$ cat src/rtl/cpu_types_pkg.sv
// Shared CPU types: word and RAM status types, arbiter FSM states and
// default arbiter tuning values.
package cpu_types_pkg;

    localparam int WORD_W = 32;
    typedef logic [WORD_W-1:0] word_t;

    typedef enum logic [1:0] {FREE, BUSY, ACCESS, ERROR} ramstate_t;
    typedef enum logic [1:0] {IDLE, ISERV, DSERV, TURN} arb_state_t;

    localparam int STARVE_MAX_DEF = 4;
    localparam int TIMEOUT_DEF    = 64;

    // Counter widths cover the full legal parameter ranges (1..15, 2..255).
    localparam int STARVE_W = 4;
    localparam int WAIT_W   = 8;

endpackage

$ cat src/rtl/mem_arbiter_if.sv
// Requester/RAM bundle around the memory arbiter. The master side is the
// icache/dcache/RAM environment; the slave side is the arbiter.
interface mem_arbiter_if;
    import cpu_types_pkg::*;

    logic      iREN;
    word_t     iaddr;
    logic      dREN;
    logic      dWEN;
    word_t     daddr;
    word_t     dstore;
    ramstate_t ramstate;
    word_t     ramload;
    logic      ramREN;
    logic      ramWEN;
    word_t     ramaddr;
    word_t     ramstore;
    word_t     iload;
    word_t     dload;
    logic      ihit;
    logic      dhit;

    modport master (
        output iREN, iaddr, dREN, dWEN, daddr, dstore, ramstate, ramload,
        input  ramREN, ramWEN, ramaddr, ramstore, iload, dload, ihit, dhit
    );

    modport slave (
        input  iREN, iaddr, dREN, dWEN, daddr, dstore, ramstate, ramload,
        output ramREN, ramWEN, ramaddr, ramstore, iload, dload, ihit, dhit
    );

endinterface

$ cat src/rtl/mem_arbiter_timeout.sv
// RAM-wait monitor: counts cycles spent in service and raises a sticky flag
// once a single access has waited TIMEOUT cycles without ACCESS.
module arb_timeout_ctr import cpu_types_pkg::*; #(
    parameter int TIMEOUT = TIMEOUT_DEF
) (
    input  logic CLK,
    input  logic nRST,
    input  logic busy_i,
    input  logic done_i,
    output logic err_o
);

    localparam logic [WAIT_W-1:0] WAIT_LIM = WAIT_W'(TIMEOUT - 1);

    logic [WAIT_W-1:0] wait_q, wait_d;
    logic              err_q, err_d;

    // Counter saturates at the limit so it cannot wrap while the FSM keeps waiting.
    always_comb begin
        wait_d = '0;
        err_d  = err_q;
        if (busy_i) begin
            wait_d = (wait_q == WAIT_LIM) ? wait_q : wait_q + 1'b1;
            if (wait_q == WAIT_LIM && !done_i)
                err_d = 1'b1;
        end
    end

    always_ff @(posedge CLK or negedge nRST) begin
        if (!nRST) begin
            wait_q <= '0;
            err_q  <= 1'b0;
        end else begin
            wait_q <= wait_d;
            err_q  <= err_d;
        end
    end

    assign err_o = err_q;

endmodule

$ cat src/rtl/mem_arbiter.sv
// Shares the unified RAM port between instruction fetch and data access.
// Data has priority; fetch is forced through after STARVE_MAX data grants.
module mem_arbiter import cpu_types_pkg::*; #(
    parameter int STARVE_MAX = STARVE_MAX_DEF,
    parameter int TIMEOUT    = TIMEOUT_DEF
) (
    input  logic         CLK,
    input  logic         nRST,
    mem_arbiter_if.slave bus,
    output logic         err_timeout
);

    localparam logic [STARVE_W-1:0] STARVE_LIM = STARVE_W'(STARVE_MAX);

    arb_state_t          state_q, state_d;
    logic [STARVE_W-1:0] starve_q, starve_d;
    word_t               addr_q, addr_d;
    word_t               store_q, store_d;
    logic                wr_q, wr_d;

    logic dreq, in_serv, done;

    assign dreq    = bus.dREN | bus.dWEN;
    assign in_serv = (state_q == ISERV) || (state_q == DSERV);
    assign done    = in_serv && (bus.ramstate == ACCESS);

    always_ff @(posedge CLK or negedge nRST) begin
        if (!nRST) begin
            state_q  <= IDLE;
            starve_q <= '0;
            addr_q   <= '0;
            store_q  <= '0;
            wr_q     <= 1'b0;
        end else begin
            state_q  <= state_d;
            starve_q <= starve_d;
            addr_q   <= addr_d;
            store_q  <= store_d;
            wr_q     <= wr_d;
        end
    end

    // RAM lines come only from the latches so they hold steady for the whole access.
    always_comb begin
        state_d      = state_q;
        starve_d     = starve_q;
        addr_d       = addr_q;
        store_d      = store_q;
        wr_d         = wr_q;
        bus.ramREN   = 1'b0;
        bus.ramWEN   = 1'b0;
        bus.ramaddr  = '0;
        bus.ramstore = '0;
        bus.iload    = '0;
        bus.dload    = '0;
        bus.ihit     = 1'b0;
        bus.dhit     = 1'b0;

        unique case (state_q)
            IDLE: begin
                if (!bus.iREN)
                    starve_d = '0;
                if (dreq && (!bus.iREN || starve_q < STARVE_LIM)) begin
                    state_d = DSERV;
                    addr_d  = bus.daddr;
                    store_d = bus.dstore;
                    wr_d    = bus.dWEN;
                    if (bus.iREN && starve_q != STARVE_LIM)
                        starve_d = starve_q + 1'b1;
                end else if (bus.iREN) begin
                    state_d  = ISERV;
                    addr_d   = bus.iaddr;
                    starve_d = '0;
                end
            end
            ISERV: begin
                bus.ramREN  = 1'b1;
                bus.ramaddr = addr_q;
                if (bus.ramstate == ACCESS) begin
                    state_d   = TURN;
                    bus.ihit  = bus.iREN;
                    bus.iload = bus.iREN ? bus.ramload : '0;
                end else if (bus.ramstate == ERROR) begin
                    state_d = IDLE;
                end
            end
            DSERV: begin
                bus.ramREN   = !wr_q;
                bus.ramWEN   = wr_q;
                bus.ramaddr  = addr_q;
                bus.ramstore = store_q;
                if (bus.ramstate == ACCESS) begin
                    state_d   = TURN;
                    bus.dhit  = dreq;
                    bus.dload = dreq ? bus.ramload : '0;
                end else if (bus.ramstate == ERROR) begin
                    state_d = IDLE;
                end
            end
            TURN: state_d = IDLE;
        endcase
    end

    arb_timeout_ctr #(.TIMEOUT(TIMEOUT)) u_tmo (
        .CLK    (CLK),
        .nRST   (nRST),
        .busy_i (in_serv),
        .done_i (done),
        .err_o  (err_timeout)
    );

endmodule

$ cat src/flat_wrapper.sv
// flat-port wrapper written by rule: the top's interface ports become plain ports
module mem_arbiter_flat import cpu_types_pkg::*;
#(
    parameter int STARVE_MAX = STARVE_MAX_DEF,
    parameter int TIMEOUT    = TIMEOUT_DEF
)
  (CLK, nRST, err_timeout, bus_iREN, bus_iaddr, bus_dREN, bus_dWEN, bus_daddr, bus_dstore, bus_ramstate, bus_ramload, bus_ramREN, bus_ramWEN, bus_ramaddr, bus_ramstore, bus_iload, bus_dload, bus_ihit, bus_dhit);
  mem_arbiter_if bus_i ();
  input  logic CLK;
  input  logic nRST;
  output logic err_timeout;
  input wire logic [$bits(bus_i.iREN)-1:0] bus_iREN;
  input wire logic [$bits(bus_i.iaddr)-1:0] bus_iaddr;
  input wire logic [$bits(bus_i.dREN)-1:0] bus_dREN;
  input wire logic [$bits(bus_i.dWEN)-1:0] bus_dWEN;
  input wire logic [$bits(bus_i.daddr)-1:0] bus_daddr;
  input wire logic [$bits(bus_i.dstore)-1:0] bus_dstore;
  input wire logic [$bits(bus_i.ramstate)-1:0] bus_ramstate;
  input wire logic [$bits(bus_i.ramload)-1:0] bus_ramload;
  output wire logic [$bits(bus_i.ramREN)-1:0] bus_ramREN;
  output wire logic [$bits(bus_i.ramWEN)-1:0] bus_ramWEN;
  output wire logic [$bits(bus_i.ramaddr)-1:0] bus_ramaddr;
  output wire logic [$bits(bus_i.ramstore)-1:0] bus_ramstore;
  output wire logic [$bits(bus_i.iload)-1:0] bus_iload;
  output wire logic [$bits(bus_i.dload)-1:0] bus_dload;
  output wire logic [$bits(bus_i.ihit)-1:0] bus_ihit;
  output wire logic [$bits(bus_i.dhit)-1:0] bus_dhit;
  assign bus_i.iREN = bus_iREN;
  assign bus_i.iaddr = bus_iaddr;
  assign bus_i.dREN = bus_dREN;
  assign bus_i.dWEN = bus_dWEN;
  assign bus_i.daddr = bus_daddr;
  assign bus_i.dstore = bus_dstore;
  assign bus_i.ramstate = bus_ramstate;
  assign bus_i.ramload = bus_ramload;
  assign bus_ramREN = bus_i.ramREN;
  assign bus_ramWEN = bus_i.ramWEN;
  assign bus_ramaddr = bus_i.ramaddr;
  assign bus_ramstore = bus_i.ramstore;
  assign bus_iload = bus_i.iload;
  assign bus_dload = bus_i.dload;
  assign bus_ihit = bus_i.ihit;
  assign bus_dhit = bus_i.dhit;
  mem_arbiter #(.STARVE_MAX(STARVE_MAX), .TIMEOUT(TIMEOUT)) u_core (.CLK(CLK), .nRST(nRST), .bus(bus_i), .err_timeout(err_timeout));
endmodule
$ cat config.mk
export PLATFORM = asap7
export DESIGN_NAME = mem_arbiter_flat
export DESIGN_NICKNAME = d
export VERILOG_FILES = /design/src/rtl/cpu_types_pkg.sv /design/src/rtl/mem_arbiter_if.sv /design/src/rtl/mem_arbiter_timeout.sv /design/src/rtl/mem_arbiter.sv /design/src/flat_wrapper.sv
export SDC_FILE = /design/constraint.sdc
export NUM_CORES = 1
export LEC_CHECK = 0
export BUFFER_PORTS_ARGS = -buffer_cell BUFx2_ASAP7_75t_R
export CAP_MARGIN = 20
export CORE_MARGIN = 1
export CORE_UTILIZATION = 48
export CORNER = BC
export CTS_CLUSTER_SIZE = 25
export DETAILED_ROUTE_END_ITERATION = 12
export MAX_ROUTING_LAYER = M5
export PLACE_DENSITY = 0.82
export SKIP_LAST_GASP = 1
export SYNTH_ARGS = -nofsm -noshare
export SYNTH_HDL_FRONTEND = slang
export SYNTH_SLANG_ARGS = --single-unit
$ cat constraint.sdc
# times in ps, capacitances in fF
create_clock -name CLK -period 220 [get_ports CLK]
set_clock_uncertainty 15 [all_clocks]
set_input_delay 0 -clock CLK [delete_from_list [all_inputs] [get_ports CLK]]
set_output_delay 0 -clock CLK [all_outputs]
set_load 1 [all_outputs]
$ cat asap7_excerpts/config.mk
# Some lines of asap7/config.mk
# The design's config.mk overrides what is set with ?=.
export DONT_USE_CELLS          = *x1p*_ASAP7* *xp*_ASAP7*
export DONT_USE_CELLS          += SDF* ICG*
export MIN_ROUTING_LAYER       ?= M2
export MIN_CLK_ROUTING_LAYER   ?= M4
export MAX_ROUTING_LAYER       ?= M7
$ cat asap7_excerpts/tech.lef
# Some lines of asap7/lef/asap7_tech_1x_201209.lef
LAYER M1
  TYPE ROUTING ;
  DIRECTION VERTICAL ;
  PITCH 0.036 ;
  WIDTH 0.018 ;
END M1
LAYER M2
  TYPE ROUTING ;
  DIRECTION HORIZONTAL ;
  WIDTH 0.018 ;
  PITCH 0.045 0.036 ;
END M2
LAYER M3
  TYPE ROUTING ;
  DIRECTION VERTICAL ;
  PITCH 0.036 ;
  WIDTH 0.018 ;
END M3
LAYER M4
  TYPE ROUTING ;
  DIRECTION HORIZONTAL ;
  PITCH 0.048 ;
  WIDTH 0.024 ;
END M4
LAYER M5
  TYPE ROUTING ;
  DIRECTION VERTICAL ;
  PITCH 0.048 ;
  WIDTH 0.024 ;
END M5
LAYER M6
  TYPE ROUTING ;
  DIRECTION HORIZONTAL ;
  PITCH 0.064 ;
  WIDTH 0.032 ;
END M6
LAYER M7
  TYPE ROUTING ;
  DIRECTION VERTICAL ;
  PITCH 0.064 ;
  WIDTH 0.032 ;
  TYPE ROUTING ;
  DIRECTION VERTICAL ;
END M7
# Some lines of asap7/lef/asap7sc7p5t_28_R_1x_220121a.lef
SITE asap7sc7p5t
  CLASS CORE ;
  SIZE 0.054 BY 0.270 ;
END asap7sc7p5t
$ cat asap7_excerpts/setRC.tcl
# Some lines of asap7/setRC.tcl
# Resistance in kohm and capacitance in fF, per um of wire. Final timing uses extracted values instead.
set_layer_rc -layer M2 -resistance 4.62311E-02 -capacitance 1.84542E-01
set_layer_rc -layer M3 -resistance 3.63251E-02 -capacitance 1.53955E-01
set_layer_rc -layer M4 -resistance 2.03083E-02 -capacitance 1.89434E-01
set_layer_rc -layer M5 -resistance 1.93005E-02 -capacitance 1.71593E-01
set_layer_rc -layer M6 -resistance 1.18619E-02 -capacitance 1.76146E-01
set_layer_rc -layer M7 -resistance 1.25311E-02 -capacitance 1.47030E-01
set_wire_rc -signal -resistance 3.23151E-02 -capacitance 1.73323E-01
set_wire_rc -clock -resistance 5.13971E-02 -capacitance 1.44549E-01
$ cat asap7_excerpts/cells.lib
/* An excerpt, not the whole library; the values are those that the flow read. Cells: for some kinds
   of gate, the type with the most total area after synthesis (run 1). Some cells of the worst setup
   path after synthesis (run 1) are included. Some of that path's arcs have their delay table, in
   full. Further tables are examples, with their first few index points only. All files have the
   units and conditions of the first. Other cells, attributes and tables are omitted. */
/* asap7/lib/NLDM/asap7sc7p5t_SIMPLE_RVT_FF_nldm_211120.lib.gz */
library (asap7sc7p5t_SIMPLE_RVT_FF_nldm_250407) {
  delay_model : table_lookup;
  capacitive_load_unit (1,ff);
  leakage_power_unit : "1pW";
  time_unit : "1ps";
  voltage_unit : "1V";
  nom_temperature : 0;
  nom_voltage : 0.77;
  operating_conditions (FF_0.77_0) {
    process : 1;
    temperature : 0;
    voltage : 0.77;
  }
  lu_table_template (delay_template_7x7) {
    variable_1 : input_net_transition;
    variable_2 : total_output_net_capacitance;
  }
  cell (AND2x2_ASAP7_75t_R) {
    area : 0.08748;
    cell_leakage_power : 91.3895;
    leakage_power () {
      value : 91.3895;
    }
    pin (Y) {
      direction : output;
      function : "(A * B)";
      timing () {
        related_pin : "B";
        timing_sense : positive_unate;
        timing_type : combinational;
        cell_rise (delay_template_7x7) {
          index_1 ("5, 10, 20, 40, 80, 160, 320");
          index_2 ("1.44, 2.88, 5.76, 11.52, 23.04, 46.08, 92.16");
          values ( \
            "14.5526, 17.064, 21.3821, 29.3052, 44.6323, 75.0805, 135.871", \
            "16.0074, 18.5079, 22.8394, 30.7643, 46.0984, 76.553, 137.348", \
            "18.674, 21.1732, 25.5252, 33.439, 48.7714, 79.2408, 140.036", \
            "22.2, 24.7497, 29.1523, 37.1895, 52.5519, 83.0027, 143.811", \
            "26.787, 29.3834, 33.8191, 41.8233, 57.2419, 87.7866, 148.593", \
            "32.2677, 35.0826, 39.6322, 47.6557, 62.9111, 93.4601, 154.605", \
            "38.3376, 41.5458, 46.4652, 54.6509, 69.957, 100.328, 161.188" \
          );
        }
      }
    }
    pin (A) {
      direction : input;
      capacitance : 0.565527;
    }
    pin (B) {
      direction : input;
      capacitance : 0.577011;
    }
  }
  cell (NOR2x1_ASAP7_75t_R) {
    area : 0.08748;
    cell_leakage_power : 45.8729;
    leakage_power () {
      value : 45.8729;
    }
    pin (Y) {
      direction : output;
      function : "(!A * !B)";
    }
    pin (A) {
      direction : input;
      capacitance : 1.08944;
    }
    pin (B) {
      direction : input;
      capacitance : 1.10419;
    }
  }
}
/* asap7/lib/NLDM/asap7sc7p5t_SEQ_RVT_FF_nldm_220123.lib */
library (asap7sc7p5t_SEQ_RVT_FF_nldm_220123) {
  lu_table_template (delay_template_7x7) {
    variable_1 : input_net_transition;
    variable_2 : total_output_net_capacitance;
  }
  power_lut_template (passive_power_template_7x1) {
    variable_1 : input_transition_time;
  }
  cell (DFFASRHQNx1_ASAP7_75t_R) {
    area : 0.37908;
    leakage_power () {
      value : 190.671;
    }
    pin (QN) {
      direction : output;
      function : "IQN";
      timing () {
        related_pin : "CLK";
        timing_sense : non_unate;
        timing_type : rising_edge;
        cell_fall (delay_template_7x7) {
          index_1 ("5, 10, 20, 40, 80, 160, 320");
          index_2 ("0.72, 1.44, 2.88, 5.76, 11.52, 23.04, 46.08");
          values ( \
            "36.5224, 40.4407, 46.7566, 56.3899, 71.9257, 99.6584, 153.253", \
            "38.0546, 41.9779, 48.2945, 57.9249, 73.4601, 101.169, 154.744", \
            "40.8568, 44.7739, 51.0991, 60.73, 76.2625, 103.966, 157.508", \
            "45.0069, 48.9207, 55.2367, 64.8754, 80.4174, 108.155, 161.747", \
            "50.5199, 54.4289, 60.7485, 70.3828, 85.9414, 113.695, 167.257", \
            "57.7569, 61.6462, 67.9493, 77.5765, 93.1119, 120.851, 174.49", \
            "66.8251, 70.6945, 76.9778, 86.5942, 102.135, 129.85, 183.41" \
          );
        }
      }
    }
    pin (CLK) {
      direction : input;
      capacitance : 0.503152;
      internal_power () {
        when : "(!D * !RESETN * !SETN * !QN)";
        rise_power (passive_power_template_7x1) {
          index_1 ("5, 10");
          values ( \
            "0.3345, 0.32966" \
          );
        }
      }
    }
    pin (D) {
      direction : input;
      capacitance : 0.623429;
    }
    pin (RESETN) {
      direction : input;
      capacitance : 0.802909;
    }
    pin (SETN) {
      direction : input;
      capacitance : 1.16446;
    }
    ff (IQN,IQNN) {
      clear : "!SETN";
      clocked_on : "CLK";
      next_state : "!D";
      preset : "!RESETN";
    }
  }
}
### The excerpt's cells in the synthesized netlist (run 1)

Cells by type:

| library cell | count | total area (um^2) |
|---|---|---|
| DFFASRHQNx1 | 79 | 29.947 |
| NOR2x1 | 101 | 8.835 |
| AND2x2 | 68 | 5.949 |
| other types (23) | 260 | 25.471 |
| total | 508 | 70.203 |

### Cell delays on the worst setup path before layout (run 1)

No wires, ideal clock.

| start of the path | value |
|---|---|
| path type | reg2reg |
| clock arrival at the launching flip-flop | 0.0 ps |

Arcs:

| library cell | arc | transitions | input transition (ps) | load capacitance (fF) | arc delay (ps) |
|---|---|---|---|---|---|
| DFFASRHQNx1 | CLK -> QN | rise -> fall | 0.0 | 4.14 | 49.4 |
| OR4x1 | A -> Y | fall -> fall | 32.8 | 5.32 | 43.0 |
| OR4x1 | D -> Y | fall -> fall | 32.5 | 1.08 | 30.7 |
| XOR2x2 | B -> Y | fall -> rise | 12.2 | 0.58 | 24.5 |
| AND2x2 | B -> Y | rise -> rise | 6.7 | 0.62 | 13.6 |

| end of the path | value |
|---|---|
| arrival | 161.2 ps |
| data required time | 190.4 ps |
| setup slack | 29.1 ps |

==> results of run 1 <==
## sequential cells by signal, summed over array words and instances (netlist names)
register and count:
u_core.addr_q 32, u_core.state_q 2, u_core.starve_q 3, u_core.u_tmo.err_o 1
u_core.u_tmo.wait_q 8, u_core.store_q 32, u_core.wr_q 1
## path summary, 6_finish.rpt
path	start	to	slack [ps]	cells past startpoint
min reg2reg	u_core.starve_q[1]$_DFFE_PN0P_	u_core.starve_q[2]$_DFFE_PN0P_	36	2
min	nRST	u_core.state_q[1]$_DFFE_PN0P_	4	6
max in group asynchronous	nRST	u_core.starve_q[2]$_DFFE_PN0P_	136	7
min in group CLK	bus_daddr[10]	u_core.addr_q[10]$_DFFE_PN0P_	8	6
max reg2reg	u_core.state_q[0]$_DFFE_PN0P_	u_core.store_q[7]$_DFFE_PN0P_	3	8
max	u_core.state_q[0]$_DFFE_PN0P_	bus_dload[13]	0.1	6
## placed cells by master, fill, tap and decap left out, drive strengths merged
cell type / instances
NAND2: 35
AO21: 75
TIEHI: 79
BUF: 628
OA21: 34
AND2: 69
OAI21: 4
OR4: 2
NOR2: 101
AND3: 7
AO32: 1
AO221: 2
OR2: 2
INV: 13
OR5: 1
DFFASRHQN: 79
OR3: 2
NOR3: 1
XOR2: 5
OA211: 34
AND4: 1
## per-layer routing
layer  track usage (%)  vias up
M1                   -     2928
M2               25.94     4162
M3               27.27      778
M4               5.362      219
M5               6.040        0
M6                   -        0
M7                   -        -
## worst max-delay path, cell delays in order (launching register included)
cell and delay [ps]:
DFFASRHQNx1 46, BUFx3 19, AND2x4 19, AND3x4 24
BUFx6f 18, AND2x4 15, BUFx2 13
## final cells by class
| cell class | count | area (um2) | area share, % |
|---|---|---|---|
| Inverter | 10 | 0.4520 | 0.3689 |
| Tap cell | 88 | 2.566 | 2.094 |
| Clock buffer | 13 | 1.793 | 1.464 |
| Timing Repair Buffer | 615 | 46.73 | 38.14 |
| Multi-Input combinational cell | 376 | 37.34 | 30.47 |
| Sequential cell | 79 | 29.95 | 24.44 |
| Clock inverter | 3 | 0.2479 | 0.2023 |
| Tie cell | 79 | 3.455 | 2.820 |
## where the power goes
part           switching, mW  leakage (nW)  internal [mW]
clock network          0.201          1.70          0.218
logic                   1.03          57.6           1.26
registers              0.257          9.16          0.891
total                   1.49          68.4           2.37
## cell families (layout without fill, tap and decap cells)
family,Yosys count,count (layout)
and+or+nand+nor,221,221
buffers and inverters,53,641
DFF,79,79
AOI/OAI and AO/OA,149,150
xor gates and xnor gates,5,5
other,1,79
## what timing repair did
item	4_1_cts	5_1_grt
gates cloned	2	6
endpoints found under the setup margin	98	135
gates resized for setup	13	43
endpoints found under the hold margin	128	46
pin swaps	0	10
hold buffers	188	125
setup buffers	3	6
==> results.md, run 1 <==
* DPL Wire Length at 1.467 mm
* Hold Path Class: in2async
* VDD IR-drop max at 0.009553 V
* Max Root-Sink Buffers at 2
* Via density at 6.403
* Post-Layout Cell Count at 1263
* Die ar. at 198.6 um2
* Final Hold Viols at 0
* Fin area at 122.5 um2
* PwrDens at 31430 mW/mm2
* DR iter-0 viols at 168
* Worst slew pin tran at 65.86 ps
* YS warnings at 1
* Synth area leaders: DFFASRHQNx1 (43%), NOR2x1 (13%), AND2x2 (8.5%)
* Main synth FF type: DFFASRHQNx1
* Worst-Skew Late Latency at 47 ps
* Final GP Congestion at 0.6685
* Final WL at 2.687 mm
* Final setup fails at 0
* Syn Std Cell Area at 70.20 um2
* Worst slack, placed at 20.90 ps
* Arrival time at the worst endpoint at 205 ps
* Clock-pin slew on the worst setup and hold paths at 18 ps
* Post-synthesis cell type count at 26
* Pin count of the biggest net entering global routing at 35
* TNS Setup at 0 ps
* Area growth from synthesis to final layout at 74.54%
* GRT Util Overall at 17.18%
* Num rows at 44
* Yosys reg bits at 79
* DR vias at 8087
* Compound-Gate Fraction of Synth Area at 21.64%
* Most common cell in the netlist: NOR2x1
* Worst hold-check slack at 3.892 ps
* Total power at 3.851 mW
* Core area at 143.1 um2
* Placed Area at 93.59 um2
* Max-cap violations at 0
* Io pins at 268
* Register area share after synthesis at 42.66%
* CTS H-tree depth at 3
* Yosys top cell area share at 42.66%
* Avg Cell Area, Syn at 0.1382 um2
* Relative slew slack at 79.42%
* Crit. End Element: primary output
* Root Buffer: BUFx4
* Simple-gate share of the synthesized area at 27.83%
* Final Max Tran Viols at 0
* WL per Instance at 2.127 um
* Die width at 14.09 um
* M3 WL at 1.395 mm
* Fin util at 85.65%
* Uppermost layer routed: M5
* # clock sinks at 79
* Cell Count Post-Placement at 917
* Die height at 14.09 um
* Setup Crit Path Kind: reg2out
* Status: finished clean
* Share of cells above drive strength 1 at 69.62%
* Number of port buffers at 267
* Req. time, crit path at 205 ps
* Vias in the first global route at 6998
* Tmin final at 219.9 ps
* Final nets at 1305
* Leading area contributor after synthesis: DFFASRHQNx1
* WL M2 at 750 um
* ANT nets after route at 0
* Initial Util at 49.07%
* Leakage at 68.41 nW
* Most instantiated cells after synthesis: NOR2x1 (101), DFFASRHQNx1 (79), AND2x2 (68)
* TritonRoute pass-1 iters at 4
* Unrepaired setup endpoints after global routing: yes
* DRC at 0
* CP Launch Type: register
* Xor/xnor share of the synthesized area at 1.142%
* First-pass GRT wire length at 3.361 mm
* CP max FO at 8
* # fillers at 575
* M4 WL post-DR at 332 um
* Fin crit share at 99.95%
* CTS buffer count at 9
* Post-synthesis adder-cell area fraction at 0%
* Fmax achieved at 4548 MHz
* Final WS setup at 0.1122 ps
* Largest family of logic cells by synthesized area: simple AND/OR/NAND/NOR gates
* TritonCTS clock tree: done
* Mapped Cells at 508
* Antenna fix cells at 0
* Asr flop ratio synth at 100.0%
* GRT overflow at 0
No activity file was read; power rests on OpenSTA's default activity.
==> run 2: changes to the inputs <==
clock period = 250 ps   (was 220 ps; I/O delays follow)
==> run 2 against run 1 <==
  * Non-clock buffer count down 28
  * Utilization down 3.9 points
  * Cell area down 4.6%
  * Total power down 16%
  * Combinational power down 15%
  * Flip-flop and latch count unchanged
  * First-iteration DRC count up 23%
  * Wire length down 8.5%
  * Critical path depth unchanged
  * Sequential share of layout area up 1.2 points
  * Sequential power down 13%
  * Clock power down 26%
  * Critical path type unchanged
  * Largest cell class unchanged
  * Highest routed layer unchanged
==> results.md, run 2 (synthesized netlist as in run 1, its figures left out) <==
* Status: finished clean (unchanged)
* Die width at 14.09 um (unchanged)
* Vias in the first global route at 6934 (was 6998)
* Final nets at 1276 (was 1305)
* ANT nets after route at 0 (unchanged)
* Sw Pwr at 1.250 mW (was 1.486 mW)
* Die height at 14.09 um (unchanged)
* Pin count of the biggest net entering global routing at 50 (was 35)
* Initial Util at 49.07% (unchanged)
* Max-cap violations at 0 (unchanged)
* DR iter-0 viols at 207 (was 168)
* Post-Layout Cell Count at 1234 (was 1263)
* Area growth from synthesis to final layout at 66.52% (was 74.54%)
* Worst slack, placed at 42.24 ps (was 20.90 ps)
* Delay-heaviest family, CP: simple AND/OR/NAND/NOR gates (unchanged)
* CTS H-tree depth at 3 (unchanged)
* Final WL at 2.459 mm (was 2.687 mm)
* Core area at 143.1 um2 (unchanged)
* GRT Util Overall at 16.79% (was 17.18%)
* Antenna fix cells at 0 (unchanged)
* Worst path max stage delay at 46 ps (about the same)
* Final GP Congestion at 0.6610 (was 0.6685)
* Number of port buffers at 267 (unchanged)
* Setup Crit Path Kind: reg2out (unchanged)
* CTS buffer count at 9 (unchanged)
* Arrival time at the worst endpoint at 227 ps (was 205 ps)
* Hold Path Class: in2reg (was in2async)
* Critical path cell sequence: INVx1 -> AND2x2 -> AND3x1 -> BUFx3 -> AND2x2 -> BUFx2 (was BUFx3 -> AND2x4 -> AND3x4 -> BUFx6f -> AND2x4 -> BUFx2)
* CP Launch Type: register (unchanged)
* # clock sinks at 79 (unchanged)
* Root Buffer: BUFx4 (unchanged)
* Leakage at 62.37 nW (was 68.41 nW)
* Final setup fails at 0 (unchanged)
* Unrepaired setup endpoints after global routing: no (was yes)
* VDD IR-drop max at 0.01017 V (was 0.009553 V)
* Share of cells above drive strength 1 at 67.71% (was 69.62%)
* Final Hold Viols at 0 (unchanged)
* Tmin final at 241.9 ps
* CP max FO at 33 (was 8)
* Final WS setup at 8.058 ps (was 0.1122 ps)
* Via density at 6.312 (was 6.403)
* TritonRoute pass-1 iters at 4 (unchanged)
* Fin crit share at 96.78%
* Worst-Skew Late Latency at 47 ps (about the same)
* WP buf/inv at 3 (unchanged)
* Commonest non-fill, non-tap cell in the layout: BUFx2 (unchanged)
* Relative slew slack at 45.65% (was 79.42%)
* Clk pwr share at 9.6% (was 10.9%)
* Fin util at 81.72% (was 85.65%)
* Clock-pin slew on the worst setup and hold paths at 19 ps (was 18 ps)
* DPL Wire Length at 1.444 mm (was 1.467 mm)
* Fmax achieved at 4133 MHz
* Cell Count Post-Placement at 912 (was 917)
* Num rows at 44 (unchanged)
* WL per Instance at 1.993 um (was 2.127 um)
* First-pass GRT wire length at 3.266 mm (was 3.361 mm)
* Worst hold-check slack at 0.5286 ps (was 3.892 ps)
* Comb pwr share at 59.6% (was 59.3%)
* CP most frequent cell: AND2x2 (was AND2x4)
* Worst slew pin tran at 173.9 ps (was 65.86 ps)
* Critical-path top delay cell: DFFASRHQNx1 (unchanged)
* Switching Fraction at 38.52% (was 38.57%)
* Die ar. at 198.6 um2 (unchanged)
* TNS Setup at 0 ps (unchanged)
* Req. time, crit path at 235 ps (was 205 ps)
* Sequential power share at 30.8% (was 29.8%)
* Most frequent cells in the layout: BUFx2 (575), NOR2x1 (101), DFFASRHQNx1 (79), TIEHIx1 (79), AND2x2 (68) (was BUFx2 (578), NOR2x1 (92), DFFASRHQNx1 (79), TIEHIx1 (79), AND2x2 (53))
* Crit. End Element: primary output (unchanged)
* Final Max Tran Viols at 0 (unchanged)
* Biggest regs: u_core.addr_q x32, u_core.store_q x32, u_core.u_tmo.wait_q x8 (unchanged)
* TritonCTS clock tree: done (unchanged)
* Io pins at 268 (unchanged)
* DR vias at 7789 (was 8087)
* Int Pwr at 1.996 mW (was 2.366 mW)
* GRT overflow at 0 (unchanged)
* PwrDens at 27770 mW/mm2 (was 31430 mW/mm2)
* Max Root-Sink Buffers at 2 (unchanged)
* DRC at 0 (unchanged)
run 2: changes by cell type in the layout (fill, tap and decap cells not counted), moves of 3 or more:
cell	change
AND2x4	-15
BUFx2	-3
NOR2x2	-9
NOR2x1	+9
AND2x2	+15
BUFx12f	-3
BUFx3	-10
BUFx12	-3
BUFx6f	-7
run 2: layer usage:
metal | routed length [um] | vias to the layer above | global-route usage (%)
M1 | - | 2867 | -
M2 | 708 | 3987 | 25.59
M3 | 1289 | 708 | 26.66
M4 | 262 | 227 | 4.775
M5 | 199 | 0 | 6.082
M6 | 0 | 0 | -
M7 | 0 | - | -
run 2: stage by stage:
stage / area [um2] / power [mW]
after detailed placement: 92.92 / 2.500
after floorplan: 73.61 / 2.152
after global routing: 116.9 / 3.336
after global placement: 92.92 / 2.480
after CTS: 108.5 / 3.077
final: 116.9 / 3.246
run 2: final cells by class:
class,instances,area [um2]
clock inverters,2,0.1750
clock buffers,14,1.487
flip-flops and latches,79,29.95
tie cells,79,3.455
inverters,10,0.4374
fillers,616,26.16
repair buffers,587,43.30
multi-input cells,375,35.53
well taps,88,2.566
run 2: power groups by stage:
stage | logic, mW | registers (mW) | clock network (mW)
2_1_floorplan | 1.17 | 0.977 | 0
3_3_place_gp | 1.48 | 0.999 | 0
3_5_place_dp | 1.50 | 1.00 | 0
4_1_cts | 1.78 | 0.987 | 0.307
5_1_grt | 2.00 | 1.01 | 0.323
6_report | 1.94 | 1.00 | 0.311
run 2: path summary, 6_finish.rpt:
path | cells after the start | start | to | slack [ps]
setup / recovery | 6 | u_core.state_q[1]$_DFFE_PN0P_ | bus_dload[30] | 8
hold / removal | 6 | bus_dstore[31] | u_core.store_q[31]$_DFFE_PN0P_ | 0.5
setup reg to reg | 6 | u_core.state_q[0]$_DFFE_PN0P_ | u_core.store_q[18]$_DFFE_PN0P_ | 10
hold reg to reg | 2 | u_core.starve_q[1]$_DFFE_PN0P_ | u_core.starve_q[1]$_DFFE_PN0P_ | 37
max in group asynchronous | 6 | nRST | u_core.addr_q[25]$_DFFE_PN0P_ | 188
min in group asynchronous | 6 | nRST | u_core.addr_q[16]$_DFFE_PN0P_ | 2
run 2: worst min-delay path, cell delays in order:
cell,delay [ps]
BUFx2,10
BUFx2,13
BUFx2,13
BUFx2,12
AO21x2,16
BUFx2,13
run 2: repair_timing:
item	CTS	global route
hold endpoints to repair	138	51
hold buffers	190	115
endpoints found under the setup margin	32	0
setup buffers	1	0
resized for setup	0	0
==> run 3: changes to the inputs <==
PLACE_DENSITY = unset   (was 0.82)
PLACE_DENSITY_LB_ADDON = 0.1   (was unset)
==> run 3 against run 2 <==
  * Fmax up 0.55%
  * Flip-flop and latch count is the same
  * Cell count is 0.73% higher
  * Non-clock buffer count increased by 9
  * Utilization is 1.1 points higher
  * Via count decreased by 0.95%
  * Sequential power barely moved
  * Setup slack better by 1.3 ps
  * Critical path depth stayed put
  * Cell area up 1.4%
  * Critical endpoint is now bus_dload[28]
  * Largest power group unchanged
==> results.md, run 3 (synthesized netlist as in run 1, its figures left out) <==
* Status: finished clean (unchanged)
* Arrival time at the worst endpoint at 226 ps (was 227 ps)
* Hold Path Class: in2reg (unchanged)
* CTS buffer count at 9 (unchanged)
* Final WS setup at 9.376 ps (was 8.058 ps)
* PwrDens at 27350 mW/mm2 (was 27770 mW/mm2)
* Commonest non-fill, non-tap cell in the layout: BUFx2 (unchanged)
* Vias in the first global route at 6765 (was 6934)
* Final Hold Viols at 0 (unchanged)
* DR iter-0 viols at 189 (was 207)
* Hold endpoint: u_core.starve_q[1]$_DFFE_PN0P_ (was u_core.store_q[31]$_DFFE_PN0P_)
* Die ar. at 198.6 um2 (unchanged)
* TritonCTS clock tree: done (unchanged)
* Hold path depth at 6 (unchanged)
* Number of port buffers at 267 (unchanged)
* DRC at 0 (unchanged)
* Fin crit share at 96.25% (was 96.78%)
* Req. time, crit path at 235 ps (about the same)
* Worst-Skew Late Latency at 50 ps (was 47 ps)
* Clock-pin slew on the worst setup and hold paths at 21 ps (was 19 ps)
* DPL Wire Length at 1.417 mm (was 1.444 mm)
* CTS H-tree depth at 3 (unchanged)
* Reg area at 29.95 um2 (unchanged)
* Sequential power share at 30.7% (was 30.8%)
* Crit. End Element: primary output (unchanged)
* DR vias at 7715 (was 7789)
* Die height at 14.09 um (unchanged)
* Share of cells above drive strength 1 at 68.05% (was 67.71%)
* Unrepaired setup endpoints after global routing: no (unchanged)
* Total power at 3.241 mW (was 3.246 mW)
* Core area at 143.1 um2 (unchanged)
* Clk pwr share at 9.8% (was 9.6%)
* Max Root-Sink Buffers at 2 (unchanged)
* First-pass GRT wire length at 3.189 mm (was 3.266 mm)
* Final Max Tran Viols at 0 (unchanged)
* Worst hold-check slack at 6.150 ps (was 0.5286 ps)
* Switching Fraction at 39.36% (was 38.52%)
* CP max FO at 33 (unchanged)
* Final GP Congestion at 0.6751 (was 0.6610)
* Num rows at 44 (unchanged)
* TNS Setup at 0 ps (unchanged)
* Worst slack, placed at 43.46 ps (was 42.24 ps)
* Final nets at 1285 (was 1276)
* Via density at 6.207 (was 6.312)
* # clock sinks at 79 (unchanged)
* ANT nets after route at 0 (unchanged)
* Final WL at 2.380 mm (was 2.459 mm)
* Sw Pwr at 1.276 mW (was 1.250 mW)
* Tmin final at 240.6 ps (was 241.9 ps)
* Leakage at 62.93 nW (was 62.37 nW)
* Reg2Reg Capture Point: u_core.store_q[17]$_DFFE_PN0P_ (was u_core.store_q[18]$_DFFE_PN0P_)
* Relative slew slack at 68.97% (was 45.65%)
* WL per Instance at 1.915 um (was 1.993 um)
* Initial Util at 49.07% (unchanged)
* Int Pwr at 1.965 mW (was 1.996 mW)
* Max-cap violations at 0 (unchanged)
* Hold_sp: bus_iREN (was bus_dstore[31])
* Reg2Reg Depth at 7 (was 6)
* Comb pwr share at 59.5% (was 59.6%)
* Reg2Reg Setup Slack at 11 ps (was 10 ps)
* VDD IR-drop max at 0.008636 V (was 0.01017 V)
* Area occupied by multi-input gates at 35.53 um2 (unchanged)
* Setup Crit Path Kind: reg2out (unchanged)
* Most frequent cells in the layout: BUFx2 (579), NOR2x1 (101), DFFASRHQNx1 (79), TIEHIx1 (79), AND2x2 (68) (was BUFx2 (575), NOR2x1 (101), DFFASRHQNx1 (79), TIEHIx1 (79), AND2x2 (68))
* TritonRoute pass-1 iters at 5 (was 4)
* Worst slew pin tran at 99.29 ps (was 173.9 ps)
* Area growth from synthesis to final layout at 68.80% (was 66.52%)
* Worst r2r src: u_core.state_q[0]$_DFFE_PN0P_ (unchanged)
* Final setup fails at 0 (unchanged)
* Antenna fix cells at 0 (unchanged)
* GRT overflow at 0 (unchanged)
* Io pins at 268 (unchanged)
* Pin count of the biggest net entering global routing at 47 (was 50)
* Fmax achieved at 4156 MHz (was 4133 MHz)
* CP Launch Type: register (unchanged)
* # fillers at 615 (was 616)
* Biggest regs: u_core.addr_q x32, u_core.store_q x32, u_core.u_tmo.wait_q x8 (unchanged)
* Root Buffer: BUFx4 (unchanged)
* Die width at 14.09 um (unchanged)
* GRT Util Overall at 16.25% (was 16.79%)
run 3: cell count changes in the layout (fill, tap and decap cells not counted):
cell	before	now
BUFx8	2	0
BUFx2	575	579
INVx3	0	1
INVx1	10	9
CKINVDCx5p33	0	2
CKINVDCx6p67	0	2
INVx2	0	1
BUFx4f	0	2
run 3: area by class of cell:
cell class                      instances  area share (%)
Clock buffer                            9          0.7751
Sequential cell                        79           25.27
Tie cell                               79           2.916
Timing Repair Buffer                  596           37.17
Tap cell                               88           2.165
Clock inverter                          7           1.341
Multi-Input combinational cell        375           29.98
Inverter                               10          0.3814
run 3: what timing repair did:
item / 4_1_cts / 5_1_grt
hold endpoints to repair: 150 / 51
setup endpoints to repair: 64 / 64
hold buffers: 190 / 122
setup buffers: 1 / 1
resized for setup: 0 / 3
gates cloned: 0 / 0
run 3: through the flow:
stage / instance area (um2) / util [%] / instances
after floorplan: 73.61 / - / 586
after global placement: 93.01 / 65.01 / 913
after detailed placement: 93.01 / 65.01 / 913
after CTS: 109.5 / 76.51 / 1120
after global routing: 118.5 / 82.84 / 1243
final: 118.5 / 82.84 / 1243
run 3: worst max-delay path: stages (launching register included):
cell	delay (ps)
DFFASRHQNx1	49
INVx2	13
AND2x2	22
AND3x1	22
BUFx4f	23
AND2x2	23
BUFx2	14
run 3: worst max-delay path by stage:
| stage | from | depth (start not counted) | to | slack [ps] |
|---|---|---|---|---|
| 3_3_place_gp | u_core.state_q[1]$_DFFE_PN0P_ | 6 | bus_dload[27] | 48 |
| 6_report | u_core.state_q[1]$_DFFE_PN0P_ | 6 | bus_dload[28] | 9 |
| 4_1_cts | u_core.state_q[0]$_DFFE_PN0P_ | 5 | bus_dload[28] | 3 |
| 5_1_grt | u_core.state_q[1]$_DFFE_PN0P_ | 6 | bus_dload[27] | 3 |
| 3_5_place_dp | u_core.state_q[1]$_DFFE_PN0P_ | 6 | bus_dload[28] | 43 |
| 2_1_floorplan | u_core.u_tmo.wait_q[0]$_DFFE_PN0P_ | 4 | u_core.u_tmo.wait_q[7]$_DFFE_PN0P_ | 59 |
run 3: routing by layer:
| layer | vias to the layer above | share of wire (%) | global-route usage [%] | wire length [um] |
|---|---|---|---|---|
| M1 | 2885 | - | - | - |
| M5 | 0 | 7.0 | 5.871 | 167 |
| M4 | 161 | 12 | 3.602 | 290 |
| M2 | 3976 | 31 | 26.05 | 727 |
| M3 | 693 | 50 | 25.56 | 1194 |
| M7 | - | 0 | - | 0 |
| M6 | 0 | 0 | - | 0 |
run 3: power groups by stage:
stage	clock network (mW)	logic [mW]	registers (mW)
after detailed placement	0	1.49	1.00
after CTS	0.317	1.78	0.986
after floorplan	0	1.17	0.977
after global routing	0.336	2.00	1.01
after global placement	0	1.48	1.00
final	0.318	1.93	0.994
